`src/rtl/emmc_init_seq.sv`:
```
// eMMC card initialisation sequencer: CMD0 -> CMD1 (OCR poll) -> CMD2 -> CMD3 -> CMD7.
// Drives command requests to the socket and consumes its response/timeout pulses.
module emmc_init_seq #(
    parameter int          CMD1_RETRY_MAX = 1000,
    parameter logic [15:0] RCA            = 16'h0001,
    parameter logic [31:0] OCR_ARG        = 32'h40FF8080,
    parameter int          CMD0_WAIT      = 64,
    parameter int          GAP_CYCLES     = 8
) (
    input  logic        mclk,
    input  logic        rstn,
    input  logic        start,
    output logic        send_cmd,
    output logic [5:0]  cmd_index,
    output logic [31:0] cmd_argument,
    input  logic        resp_valid,
    input  logic        resp_timeout,
    input  logic [31:0] resp_arg,
    output logic        busy,
    output logic        init_done,
    output logic        init_fail,
    output logic [2:0]  fail_code,
    output logic [15:0] rca_o
);

    localparam int CNT_MAX = (CMD0_WAIT > GAP_CYCLES) ? CMD0_WAIT : GAP_CYCLES;
    localparam int CW      = $clog2(CNT_MAX + 1);
    localparam int RW      = $clog2(CMD1_RETRY_MAX + 1);
    localparam logic [CW-1:0] C0_LOAD    = CW'(CMD0_WAIT - 1);
    localparam logic [CW-1:0] GAP_LOAD   = CW'(GAP_CYCLES - 1);
    localparam logic [RW-1:0] RETRY_LAST = RW'(CMD1_RETRY_MAX - 1);

    typedef enum logic [3:0] {
        S_IDLE    = 4'd0,
        S_C0_SEND = 4'd1,
        S_C0_WAIT = 4'd2,
        S_C1_SEND = 4'd3,
        S_C1_WAIT = 4'd4,
        S_C1_GAP  = 4'd5,
        S_C2_SEND = 4'd6,
        S_C2_WAIT = 4'd7,
        S_C3_SEND = 4'd8,
        S_C3_WAIT = 4'd9,
        S_C7_SEND = 4'd10,
        S_C7_WAIT = 4'd11,
        S_GAP     = 4'd12,
        S_DONE    = 4'd13,
        S_FAIL    = 4'd14
    } state_t;

    state_t          r_state;
    state_t          r_gap_next;
    logic [CW-1:0]   r_cnt;
    logic [RW-1:0]   r_retry;
    logic            r_send_cmd;
    logic [5:0]      r_cmd_index;
    logic [31:0]     r_cmd_arg;
    logic            r_busy;
    logic            r_init_done;
    logic            r_init_fail;
    logic [2:0]      r_fail_code;
    logic [15:0]     r_rca;
    logic            w_unused_arg;

    // Only the OCR busy bit of the response is of interest here
    assign w_unused_arg = ^resp_arg[30:0];

    function automatic logic [5:0] f_cmd_index(input state_t s);
        case (s)
            S_C0_SEND: f_cmd_index = 6'd0;
            S_C1_SEND: f_cmd_index = 6'd1;
            S_C2_SEND: f_cmd_index = 6'd2;
            S_C3_SEND: f_cmd_index = 6'd3;
            S_C7_SEND: f_cmd_index = 6'd7;
            default:   f_cmd_index = 6'd0;
        endcase
    endfunction

    function automatic logic [31:0] f_cmd_arg(input state_t s);
        case (s)
            S_C1_SEND: f_cmd_arg = OCR_ARG;
            S_C3_SEND: f_cmd_arg = {RCA, 16'h0000};
            S_C7_SEND: f_cmd_arg = {RCA, 16'h0000};
            default:   f_cmd_arg = 32'h0000_0000;
        endcase
    endfunction

    // Sequencer FSM; every output is loaded on the edge that enters the state it belongs to
    always_ff @(posedge mclk or negedge rstn) begin
        if (!rstn) begin
            r_state     <= S_IDLE;
            r_gap_next  <= S_IDLE;
            r_cnt       <= '0;
            r_retry     <= '0;
            r_send_cmd  <= 1'b0;
            r_cmd_index <= 6'd0;
            r_cmd_arg   <= 32'h0000_0000;
            r_busy      <= 1'b0;
            r_init_done <= 1'b0;
            r_init_fail <= 1'b0;
            r_fail_code <= 3'd0;
            r_rca       <= 16'h0000;
        end else begin
            r_send_cmd <= 1'b0;
            case (r_state)
                S_IDLE, S_DONE, S_FAIL: begin
                    if (start) begin
                        r_state     <= S_C0_SEND;
                        r_send_cmd  <= 1'b1;
                        r_cmd_index <= f_cmd_index(S_C0_SEND);
                        r_cmd_arg   <= f_cmd_arg(S_C0_SEND);
                        r_busy      <= 1'b1;
                        r_init_done <= 1'b0;
                        r_init_fail <= 1'b0;
                        r_fail_code <= 3'd0;
                        r_retry     <= '0;
                        r_rca       <= 16'h0000;
                    end
                end
                S_C0_SEND: begin
                    r_state <= S_C0_WAIT;
                    r_cnt   <= C0_LOAD;
                end
                S_C0_WAIT: begin
                    if (r_cnt == '0) begin
                        r_state     <= S_C1_SEND;
                        r_send_cmd  <= 1'b1;
                        r_cmd_index <= f_cmd_index(S_C1_SEND);
                        r_cmd_arg   <= f_cmd_arg(S_C1_SEND);
                    end else begin
                        r_cnt <= r_cnt - CW'(1);
                    end
                end
                S_C1_SEND: r_state <= S_C1_WAIT;
                S_C1_WAIT: begin
                    if (resp_timeout) begin
                        r_state     <= S_FAIL;
                        r_busy      <= 1'b0;
                        r_init_fail <= 1'b1;
                        r_fail_code <= 3'd2;
                    end else if (resp_valid) begin
                        if (resp_arg[31]) begin
                            r_state    <= S_GAP;
                            r_gap_next <= S_C2_SEND;
                            r_cnt      <= GAP_LOAD;
                        end else if (r_retry == RETRY_LAST) begin
                            // Counter stops at the limit, so it can never wrap
                            r_retry     <= r_retry + RW'(1);
                            r_state     <= S_FAIL;
                            r_busy      <= 1'b0;
                            r_init_fail <= 1'b1;
                            r_fail_code <= 3'd1;
                        end else begin
                            r_retry <= r_retry + RW'(1);
                            r_state <= S_C1_GAP;
                            r_cnt   <= GAP_LOAD;
                        end
                    end
                end
                S_C1_GAP: begin
                    if (r_cnt == '0) begin
                        r_state     <= S_C1_SEND;
                        r_send_cmd  <= 1'b1;
                        r_cmd_index <= f_cmd_index(S_C1_SEND);
                        r_cmd_arg   <= f_cmd_arg(S_C1_SEND);
                    end else begin
                        r_cnt <= r_cnt - CW'(1);
                    end
                end
                S_C2_SEND: r_state <= S_C2_WAIT;
                S_C2_WAIT: begin
                    if (resp_timeout) begin
                        r_state     <= S_FAIL;
                        r_busy      <= 1'b0;
                        r_init_fail <= 1'b1;
                        r_fail_code <= 3'd3;
                    end else if (resp_valid) begin
                        r_state    <= S_GAP;
                        r_gap_next <= S_C3_SEND;
                        r_cnt      <= GAP_LOAD;
                    end
                end
                S_C3_SEND: r_state <= S_C3_WAIT;
                S_C3_WAIT: begin
                    if (resp_timeout) begin
                        r_state     <= S_FAIL;
                        r_busy      <= 1'b0;
                        r_init_fail <= 1'b1;
                        r_fail_code <= 3'd4;
                    end else if (resp_valid) begin
                        r_state    <= S_GAP;
                        r_gap_next <= S_C7_SEND;
                        r_cnt      <= GAP_LOAD;
                    end
                end
                S_C7_SEND: r_state <= S_C7_WAIT;
                S_C7_WAIT: begin
                    if (resp_timeout) begin
                        r_state     <= S_FAIL;
                        r_busy      <= 1'b0;
                        r_init_fail <= 1'b1;
                        r_fail_code <= 3'd5;
                    end else if (resp_valid) begin
                        r_state     <= S_DONE;
                        r_busy      <= 1'b0;
                        r_init_done <= 1'b1;
                        r_rca       <= RCA;
                    end
                end
                S_GAP: begin
                    if (r_cnt == '0) begin
                        r_state     <= r_gap_next;
                        r_send_cmd  <= 1'b1;
                        r_cmd_index <= f_cmd_index(r_gap_next);
                        r_cmd_arg   <= f_cmd_arg(r_gap_next);
                    end else begin
                        r_cnt <= r_cnt - CW'(1);
                    end
                end
                default: begin
                    r_state <= S_IDLE;
                    r_busy  <= 1'b0;
                end
            endcase
        end
    end

    assign send_cmd     = r_send_cmd;
    assign cmd_index    = r_cmd_index;
    assign cmd_argument = r_cmd_arg;
    assign busy         = r_busy;
    assign init_done    = r_init_done;
    assign init_fail    = r_init_fail;
    assign fail_code    = r_fail_code;
    assign rca_o        = r_rca;

endmodule

```
`config.mk`:
```
export PLATFORM = asap7
export DESIGN_NAME = emmc_init_seq
export DESIGN_NICKNAME = d
export VERILOG_FILES = /design/src/rtl/emmc_init_seq.sv
export SDC_FILE = /design/constraint.sdc
export NUM_CORES = 1
export LEC_CHECK = 0
export ABC_AREA = 1
export BUFFER_PORTS_ARGS = -buffer_cell BUFx2_ASAP7_75t_R
export CORE_ASPECT_RATIO = 1.5
export CORE_MARGIN = 1
export CORE_UTILIZATION = 40
export CORNER = WC
export CTS_BUF_LIST = BUFx8_ASAP7_75t_R
export DETAILED_ROUTE_END_ITERATION = 12
export PLACE_DENSITY = 0.74
export SLEW_MARGIN = 20
export SYNTH_ARGS = -nofsm -noshare
export SYNTH_HDL_FRONTEND = slang
export SYNTH_SLANG_ARGS = --single-unit
```
`constraint.sdc`:
```
# times in ps, capacitances in fF
create_clock -name mclk -period 1090 [get_ports mclk]
set_clock_uncertainty 10 [all_clocks]
set_input_delay 218 -clock mclk [delete_from_list [all_inputs] [get_ports mclk]]
set_output_delay 218 -clock mclk [all_outputs]
set_load 10 [all_outputs]
```
== After elaboration in Yosys (flattened, before gate mapping) ==
Cells that the tools add are included.

* Register bits after elaboration: 86
* Input port bits: 37
* Output and inout port bits: 61
* Logic and storage cells: 164

* Add/subtract/negate cells: 2
* Equality and inequality tests: 46
* Muxes and demuxes: 78
* Bitwise logic cells: 1
* Reductions and logical operators: 25

{| class="wikitable"
|+ Operators by type and width
! operator !! count
|-
| $mux 32 || 3
|-
| $pmux 32 s3 || 1
|-
| $mux 4 || 18
|-
| $pmux 31 s2 || 1
|-
| $mux 7 || 7
|-
| $mux 16 || 3
|-
| $pmux 4 s11 || 1
|-
| $mux 10 || 4
|-
| $eq 4x4->1 const B || 9
|-
| $ne 2x2->1 const B || 17
|-
| $pmux 16 s2 || 1
|-
| $pmux 7 s4 || 1
|-
| $mux 3 || 8
|-
| $eq 4x3->1 const B || 5
|-
| $pmux 10 s2 || 1
|-
| $mux 1 || 18
|-
| $mux 6 || 3
|-
| $pmux 6 s3 || 1
|-
| $reduce_and 8->1 || 2
|-
| $ne 3x3->1 const B || 5
|-
| $pmux 3 s5 || 1
|-
| $reduce_and 7->1 || 2
|-
| $eq 4x2->1 const B || 3
|-
| $pmux 3 s4 || 1
|-
| 23 further kinds || 36
|}

== Depth between registers and ports, before layout ==
Gate-level depths: netlist of run 1.

* Word-level depth: 6
* Depth in mapped cells: 10
* Gate-level depth less buffers: 9

== Worst setup path before layout of run 1 ==
OpenSTA, ideal clock, no wires.

* Path type: input -> register
* Start: in resp_timeout
* End: reg r_fail_code[0], in the netlist fail_code[0]
* Setup time: 37.9 ps
* Data arrival time: 503.1 ps
* Required time: 1042.1 ps
* Setup slack: 539.0 ps
* Stages on the path: 10
* Path buffers: 1
* Cell sequence: BUFx2 INVx1 NAND2x1 INVx1 NAND2x1 NAND2x1 INVx1 NAND2x1 OAI21x1 NAND2x1

* Cells in the longest elaborated chain, start to end: 2
* Elaborated cells on any way between the ends: 9
* Classes of those cells: eq/ne (6); mux (2); reduce/logical (1)

{| class="wikitable"
|+ Ends and longest elaborated chain
! item !! line !! source
|-
| from (decl) || 17 || <nowiki>input logic resp_timeout,</nowiki>
|-
| $ne 3x3->1 (no source line), or another cell as far along || n/a ||
|-
| $reduce_and 8->1 (no source line) / $pmux 3 s5 (equally long branches) || n/a ||
|-
| to (signal assigned) || 101 || <nowiki>r_fail_code <= 3'd0;</nowiki>
|-
| to (signal assigned) || 115 || <nowiki>r_fail_code <= 3'd0;</nowiki>
|-
| to (signal assigned) || 140 || <nowiki>r_fail_code <= 3'd2;</nowiki>
|-
| to (decl) || 61 || <nowiki>logic [2:0] r_fail_code;</nowiki>
|}

Parallel ways exist; a longest one is shown, timed or not.
A chain may end at the register's enable or synchronous reset.

== Worst setup path in the final report of run 1 ==
* Start: reg r_state[0]
* End: reg r_retry[2]

* Cells in the longest elaborated chain, start to end: 4
* Elaborated cells on any way between the ends: 12
* Classes of those cells: eq/ne (7); mux (1); reduce/logical (4)

{| class="wikitable"
|+ Ends and longest elaborated chain
! item !! line !! source
|-
| from (decl) || 51 || <nowiki>state_t r_state;</nowiki>
|-
| from (signal assigned) || 212 || <nowiki>r_state <= r_gap_next;</nowiki>
|-
| $eq 4x4->1 / $logic_not 4->1 (equally long branches) || 105 || <nowiki>case (r_state)</nowiki>
|-
| $reduce_or 3->1 || 105 ||
|-
| $ne 2x2->1 (no source line) / $reduce_bool 2->1 (equally long branches) || n/a ||
|-
| $reduce_and 5->1 (no source line) || n/a ||
|-
| to (signal assigned) || 148 || <nowiki>r_retry <= r_retry + RW'(1);</nowiki>
|-
| to (signal assigned) || 154 || <nowiki>r_retry <= r_retry + RW'(1);</nowiki>
|-
| to (decl) || 54 || <nowiki>logic [RW-1:0] r_retry;</nowiki>
|}

Parallel ways exist; a longest one is shown, timed or not.

==> flow_summary.yaml, run 1 <==
run_status:
  status: "finished clean"
critical_path:
  regToRegStartpoint: "r_state[0]"
  reg2reg_slack_ps: 506
  ff2ff_path_depth: 7
  worstSetupEndpointType: "flip-flop"
  crit_type: "reg2reg"
  worstPathRequired_ps: 1119
  worst-path-max-fanout: 13
  cp_data_arrival_time_ps: 613
  r2r_end: "r_retry[2]"
  startpoint_type: "flip-flop"
flow_run:
  drv_cap: 0
drt:
  drt_wl_total_um: 765
  drt_iter0_drc: 21
  wire_per_inst_um: 1.48
  drtPass1Iterations: 2
  vias: 2830
  drc: 0
  drt-vias-per-instance: 5.46
  antenna_left: 0
pwr:
  vdd_drop_max_mv: 1.31
  p_per_area_nw_per_um2: 5150
  leakage_nw: 468
cells_and_area:
  num_antenna_cells: 0
  fin_nets: 460
  drive_gt1_frac: 0.203
  post-route-util: 0.455
  area_growth_pct: 11.2
clocking:
  cts_resized: 0
  cts_root_buf: "BUFx8"
  h-tree-depth: 2
  clock_path_buffers: 2
  cts_tree: "built"
  clkSlewWorstSetupHoldPaths_ps: 22
  cts-hold-fix-buffers: 0
  clkLatencyLatePin_ps: 67
  cts_made_buffers: 5
  cts_sinks: 35
  cts_setup_buffers: 0
synth:
  syn-cell-area_sq_um: 44.6
  yosysUniqueCellTypes: 33
  synth_most_common_cell: "INVx1"
  synth_flop_cell: "DFFASRHQNx1"
  ys_top_cells_by_area: "DFFASRHQNx1 (30%), OAI21x1 (11%), NAND2x1 (9.6%), BUFx2 (8.3%), NOR2x1 (6.7%)"
  yosysSeqAreaShare: 0.297
  synth.ff_latch_count: 35
  synth-async-reset-ratio: 1.00
  synthTopCellsByCount: "INVx1 (52), BUFx2 (51), NAND2x1 (49)"
  synthCells: 371
  synth_area_per_cell_sq_um: 0.120
  yosysWarnings: 1
  synth_largest_area_cell: "DFFASRHQNx1"
  netlist.area_leader.share: 0.297
die:
  rows: 47
  die_x_um: 10.6
  die_h_um: 14.9
  dieArea_sq_um: 159
  initial_core_util: 0.409
  io_pins: 98
  core_sq_um: 109
sta:
  hold_viol_final: 0
  setup_ws_ps: 506
  setup_tns_ps: 0
  min_period_over_period: 0.536
  period_needed_ps: 584
  fin_hold_ws_ps: 72.2
  finalSetupViolCount: 0
  max_slew_margin: 0.429
  grt_setup_unrepaired: "false"
  finalMaxSlewViolations: 0
  fmax_ghz: 1.71
  max_slew.worst_pin.slew_ps: 183
placement:
  place_ws_ps: 512
  io_buffers: 27
  dp_hpwl_um: 643
  gp_congestion: 0.549
grt:
  grt_max_degree: 36
  grtUsageTotal: 0.0625
  grt_pass1_vias: 2818
  grt_pass1_wl_um: 1280
  grt_overflow_total: 0
min_path:
  holdCritStartpoint: "cmd_index[0]"
  hp-class: "reg2reg"
  hold_depth: 1
  whs_endpoint: "cmd_index[0]"
## how the worst max path moves through the flow
stage	cells after the start	to	startpoint	slack [ps]
after floorplan	10	fail_code[0]	resp_timeout	539
after global placement	8	r_retry[2]	resp_valid	515
after detailed placement	6	r_retry[7]	r_state[0]	512
after CTS	7	r_retry[2]	r_state[0]	508
after global routing	7	r_retry[2]	r_state[0]	486
final	7	r_retry[2]	r_state[0]	506
## per-layer routing
metal / wire length, um / GRT usage
M7: 0 / 0
M6: 0 / 0
M5: 27 / 0.0221
M4: 74 / 0.0253
M3: 430 / 0.144
M2: 233 / 0.109
## registers in the layout, indices dropped and copies added (netlist names)
name	cells
rca_o	1
r_retry	10
busy	1
cmd_index	3
r_gap_next	3
init_fail	1
r_state	4
cmd_argument	1
fail_code	3
send_cmd	1
r_cnt	7
## worst max-delay path, cell delays in order, from the launching register on
cell and delay, ps:
DFFASRHQNx1 158, NAND2x2 52, OAI21x1 49, NAND3x2 79
AOI21x1 85, NAND2x1 50, AND2x2 40, AND2x2 29
## cell type report
| type | instances | area [sq um] |
|---|---|---|
| tap | 94 | 2.74 |
| multi-input combinational | 218 | 23.8 |
| fill | 582 | 59.3 |
| clock buffer | 7 | 1.22 |
| timing repair buffer | 29 | 2.38 |
| inverter | 60 | 2.86 |
| clock inverter | 1 | 0.0875 |
| tie | 74 | 3.24 |
| sequential | 35 | 13.3 |
## logic make-up (layout without fill, tap and decap cells)
logic type                after synthesis  after routing  share of synthesized area
xor gates and xnor gates                3              3                     0.0108
DFF                                    35             35                      0.297
AOI/OAI and AO/OA                      79             79                      0.200
and+or+nand+nor                       136            136                      0.324
other                                   2             74                    0.00196
buffers and inverters                 116             97                      0.166
## power breakdown
part | total (mW) | switching, mW | internal [mW] | leakage, nW
combinational | 0.175 | 0.120 | 0.0543 | 370
clock | 0.0280 | 0.0106 | 0.0173 | 24.5
sequential | 0.0527 | 0.0118 | 0.0409 | 73.6
## through the flow
step / cell area (sq um) / instances / total power, mW
2_1_floorplan: 47.7 / 443 / 0.217
3_3_place_gp: 47.9 / 508 / 0.226
3_5_place_dp: 47.9 / 508 / 0.228
4_1_cts: 49.2 / 516 / 0.256
5_1_grt: 49.6 / 518 / 0.265
6_report: 49.6 / 518 / 0.255
## cells in the final DEF (no fill, tap or decap), drive strengths merged
cell       netlist  layout
OA211            1       1
AOI211           2       2
TIELO            1      39
OA21             5       5
AOI21           15      15
AO21            13      13
OAI21           42      42
NAND3           12      12
OR2              1       1
BUF             56      36
AND3             7       7
OR3              2       2
XOR2             3       3
NOR3             4       4
INV             60      61
NOR2            40      40
TIEHI            1      35
AND4             1       1
AND2            13      13
OAI22            1       1
NAND2           56      56
DFFASRHQN       35      35
(Power assumes the default switching activity.)
==> run 2, diff against run 1 <==
- PLACE_DENSITY: 0.74 -> 0.76
- clock period: 1090 -> 495 ps (I/O delays scaled with it)
==> run 2 against run 1 <==
Critical path depth grew 2. Total power grew 120%. Largest cell class unchanged. Non-clock buffer count grew 14. Critical endpoint is now r_cnt[0]. Hold slack lost 53 ps. Clock-buffer cell count shrank 2. Setup slack lost 480 ps.
==> flow_summary.yaml, run 2 (synthesized netlist as in run 1, its figures left out) <==
grt:
  grt_overflow_total: 0
  grt_pass1_wl_um: 1270
  grt_max_degree: 36
  grt_pass1_vias: 2836
  grtUsageTotal: 0.0618
critical_path:
  startpoint_type: "flip-flop"
  cp-startpoint: "r_state[2]"
  worstPathRequired_ps: 521
  regToRegStartpoint: "r_state[2]"
  cp_data_arrival_time_ps: 494
  worstSetupEndpointType: "flip-flop"
  worst-path-max-fanout: 7
  crit_type: "reg2reg"
clocking:
  clkSlewWorstSetupHoldPaths_ps: 21
  cts_setup_buffers: 0
  clkLatencyLatePin_ps: 67
  cts_root_buf: "BUFx8"
  h-tree-depth: 2
  cts_resized: 0
  clock_path_buffers: 2
  cts-hold-fix-buffers: 0
  cts_sinks: 35
  cts_made_buffers: 5
  cts_tree: "built"
cells_and_area:
  top_register: "r_retry"
  fillCellCount: 600
  area_growth_pct: 12.9
  final_cell_mix: "INVx1 (53), NAND2x1 (49), OAI21x1 (42), TIELOx1 (39), BUFx2 (38)"
  final_common_cell: "INVx1"
  largest_register_ff_count: 10
  instances_no_fill: 530
  fin_nets: 474
  reg_top3: "r_retry (10), r_cnt (7), r_state (4)"
  drive_gt1_frac: 0.222
  post-route-util: 0.462
  num_antenna_cells: 0
sta:
  fmax_ghz: 2.14
  finalSetupViolCount: 0
  min_period_over_period: 0.945
  setup_tns_ps: 0
  setup_ws_ps: 27.1
  max_slew_margin: 0.687
  finalMaxSlewViolations: 0
  hold_viol_final: 0
  max_slew.worst_pin.slew_ps: 100
  grt_setup_unrepaired: "false"
  period_needed_ps: 468
drt:
  dr_wl_m4_um: 73
  drt_wl_total_um: 757
  dr_wl_m3_um: 413
  drtPass1Iterations: 2
  wire_per_inst_um: 1.43
  drt_iter0_drc: 58
  drc: 0
  vias: 2822
  antenna_left: 0
  wl_m2_um: 239
  drt-vias-per-instance: 5.32
pwr:
  p_sw_mw: 0.313
  comb_power_share: 0.727
  p_int_mw: 0.247
  power_frac_seq: 0.188
  leakage_nw: 481
  sw_frac_of_total: 0.558
  clkPwrFrac: 0.085
  p_per_area_nw_per_um2: 11100
  vdd_drop_max_mv: 3.40
run_status:
  status: "finished clean"
die:
  die_h_um: 14.9
  initial_core_util: 0.409
  core_sq_um: 109
  rows: 47
  dieArea_sq_um: 159
  die_x_um: 10.6
  io_pins: 98
placement:
  io_buffers: 27
  gp_congestion: 0.586
  dp_cells: 522
  dp_hpwl_um: 652
  place_ws_ps: 25.8
min_path:
  hp-class: "in2async"
flow_run:
  drv_cap: 0
run 2: cell types whose count changed in the layout (fill, tap and decap cells not counted):
cell,previous run,this run
INVx1,52,53
INVx4,1,0
BUFx8,7,5
BUFx2,27,38
BUFx3,0,2
BUFx6f,0,1
run 2: worst max-delay path: stages (launching register included):
cell	delay (ps)
DFFASRHQNx1	83
BUFx2	56
NAND2x1	65
NOR2x1	42
NOR2x2	35
AOI21x1	26
NOR2x2	24
BUFx2	55
OAI21x1	25
OAI21x1	15
run 2: power groups by stage:
| stage | registers (mW) | clock network [mW] | logic [mW] |
|---|---|---|---|
| global placement | 0.106 | 0 | 0.405 |
| finish | 0.105 | 0.0475 | 0.408 |
| floorplan | 0.105 | 0 | 0.372 |
| global route | 0.107 | 0.0507 | 0.429 |
| CTS | 0.106 | 0.0487 | 0.410 |
| detailed placement | 0.107 | 0 | 0.409 |
run 2: worst paths after layout:
kind | to | slack [ps] | depth (start not counted)
worst max-delay path | r_cnt[0] | 27 | 9
min in group mclk | cmd_argument[23] | 72 | 1
worst max register to register | r_cnt[0] | 27 | 9
worst min-delay path | r_cnt[2] | 20 | 1
max in group asynchronous | r_retry[8] | 380 | 2
worst min register to register | cmd_argument[23] | 72 | 1
run 2: layout make-up:
class / count / area [sq um] / area share
clock buffer: 5 / 0.875 / 0.0174
clock inverter: 1 / 0.0437 / 0.000869
inverter: 60 / 2.86 / 0.0568
multi-input combinational: 218 / 23.8 / 0.473
sequential: 35 / 13.3 / 0.264
tap: 94 / 2.74 / 0.0544
tie: 74 / 3.24 / 0.0643
timing repair buffer: 43 / 3.50 / 0.0695
run 2: through the flow:
stage	cell area (sq um)	hold slack [ps]	power, mW
final	50.3	19.6	0.561
after global routing	50.3	18.1	0.586
after CTS	49.9	73.1	0.565
after detailed placement	49.0	73.0	0.516
after global placement	49.0	72.1	0.511
after floorplan	47.7	60.8	0.477
run 2: routing by layer:
layer,track usage,share of wire,vias to the layer above
M1,-,-,1156
M2,0.110,0.32,1510
M3,0.140,0.55,121
M4,0.0269,0.096,35
M5,0.0208,0.038,0
M6,0,0,0
M7,0,0,-
==> run 3, diff against run 2 <==
- CORE_UTILIZATION: 40 -> 35
- PLACE_DENSITY: 0.76 -> 0.7
- SKIP_LAST_GASP: default -> 1
==> run 3 against run 2 <==
Via count rose by 0.92%. Total power rose by 1.0%. Core utilization fell by 5.2 points.
==> flow_summary.yaml, run 3 (synthesized netlist as in run 1, its figures left out) <==
clocking:
  cts_sinks: 35
  cts_tree: "built"
  cts_root_buf: "BUFx8"
  clock_path_buffers: 2
  h-tree-depth: 2
  cts_made_buffers: 5
  clkSlewWorstSetupHoldPaths_ps: 21
  clkLatencyLatePin_ps: 67
  cts-hold-fix-buffers: 0
pwr:
  sw_frac_of_total: 0.557
  total_power_mw: 0.567
  p_sw_mw: 0.316
  power_frac_seq: 0.188
  clkPwrFrac: 0.085
  p_per_area_nw_per_um2: 11100
  p_int_mw: 0.250
  vdd_drop_max_mv: 4.19
  comb_power_share: 0.727
  leakage_nw: 490
critical_path:
  reg2reg_slack_ps: 13
  critPathMostFrequentCell: "AND2x2"
  crit_chain: "NAND2x2 > OAI21x1 > NAND3x2 > AOI21x1 > BUFx6f > NAND2x1 > AND2x2 > AND2x2"
  startpoint_type: "flip-flop"
  slowest_stage: "DFFASRHQNx1"
  critPathBufInv: 1
  worstPathRequired_ps: 523
  crit_end: "r_retry[2]"
  cp_data_arrival_time_ps: 510
  crit_path_max_incr_delay_ps: 130
  crit_type: "reg2reg"
  worstSetupEndpointType: "flip-flop"
  cp.depth: 8
  regToRegStartpoint: "r_state[0]"
  cp_top_family: "simple AND/OR/NAND/NOR gates"
  ff2ff_path_depth: 8
  cp-startpoint: "r_state[0]"
  r2r_end: "r_retry[2]"
  worst-path-max-fanout: 13
grt:
  m2_usage: 0.101
  grt_max_degree: 36
  grt_use_m4: 0.0248
  grt_overflow_total: 0
  grtUsageTotal: 0.0569
  grt_pass1_vias: 2903
  grt_pass1_wl_um: 1300
  grt-busiest-layer: "M3"
  use_m3: 0.128
die:
  core_sq_um: 124
  initial_core_util: 0.360
  io_pins: 98
  die_h_um: 15.8
  die_x_um: 11.2
  dieArea_sq_um: 177
  rows: 50
sta:
  min_period_over_period: 0.974
  fmax_ghz: 2.07
  finalSetupViolCount: 0
  max_slew.worst_pin.slew_ps: 107
  finalMaxSlewViolations: 0
  period_needed_ps: 482
  hold_viol_final: 0
  setup_tns_ps: 0
  grt_setup_unrepaired: "true"
  max_slew_margin: 0.665
cells_and_area:
  final_cell_mix: "INVx1 (53), NAND2x1 (49), OAI21x1 (42), TIELOx1 (39)"
  post-route-util: 0.410
  reg_top3: "r_retry (10), r_cnt (7), r_state (4)"
  num_antenna_cells: 0
  fillCellCount: 655
  instances_no_fill: 537
  final_common_cell: "INVx1"
  top_register: "r_retry"
  drive_gt1_frac: 0.227
  fin_nets: 475
  area_growth_pct: 14.0
  largest_register_ff_count: 10
placement:
  io_buffers: 27
  dp_cells: 527
  dp_hpwl_um: 656
  gp_congestion: 0.555
drt:
  drt-vias-per-instance: 5.30
  vias: 2848
  drt_iter0_drc: 28
  antenna_left: 0
  wire_per_inst_um: 1.43
  drt_wl_total_um: 770
  drc: 0
  drtPass1Iterations: 3
run_status:
  status: "finished clean"
flow_run:
  drv_cap: 0
min_path:
  hp-class: "in2async"
## run 3: what timing repair did
item | CTS | global route
setup endpoints to repair | 0 | 6
resized for setup | 0 | 1
setup buffers | 0 | 2
## run 3: layout make-up
| type | instances | area [sq um] | area share |
|---|---|---|---|
| inverters | 60 | 2.86 | 0.0562 |
| clock inverters | 1 | 0.0437 | 0.000861 |
| tie cells | 74 | 3.24 | 0.0637 |
| well taps | 100 | 2.92 | 0.0574 |
| clock buffers | 5 | 0.875 | 0.0172 |
| multi-input cells | 218 | 23.9 | 0.470 |
| flip-flops and latches | 35 | 13.3 | 0.261 |
| repair buffers | 44 | 3.75 | 0.0737 |
## run 3: per-stage QoR
stage	hold slack (ps)	setup slack [ps]	cell area, sq um
after floorplan	60.8	43.3	47.7
after global placement	72.2	14.2	49.3
after detailed placement	73.1	12.0	49.3
after CTS	73.1	9.45	50.2
after global routing	21.2	-0.536	50.8
final	23.0	13.0	50.8
## run 3: how the worst min path moves through the flow
stage / from / endpoint / cells past startpoint
after floorplan: rstn / busy / 0
after global placement: cmd_argument[23] / cmd_argument[23] / 1
after detailed placement: cmd_argument[23] / cmd_argument[23] / 1
after CTS: cmd_argument[23] / cmd_argument[23] / 1
after global routing: rstn / r_cnt[2] / 1
final: rstn / r_cnt[2] / 1
## run 3: power by group through the flow
stage | combinational [mW] | sequential, mW | clock [mW]
final | 0.412 | 0.106 | 0.0482
after global routing | 0.431 | 0.108 | 0.0521
after CTS | 0.408 | 0.108 | 0.0494
after detailed placement | 0.407 | 0.110 | 0
after global placement | 0.404 | 0.109 | 0
after floorplan | 0.372 | 0.105 | 0
## run 3: metal layers
metal	routed length (um)	part of all wire
M2	242	0.31
M3	418	0.54
M4	83	0.11
M5	26	0.034
M6	0	0
M7	0	0
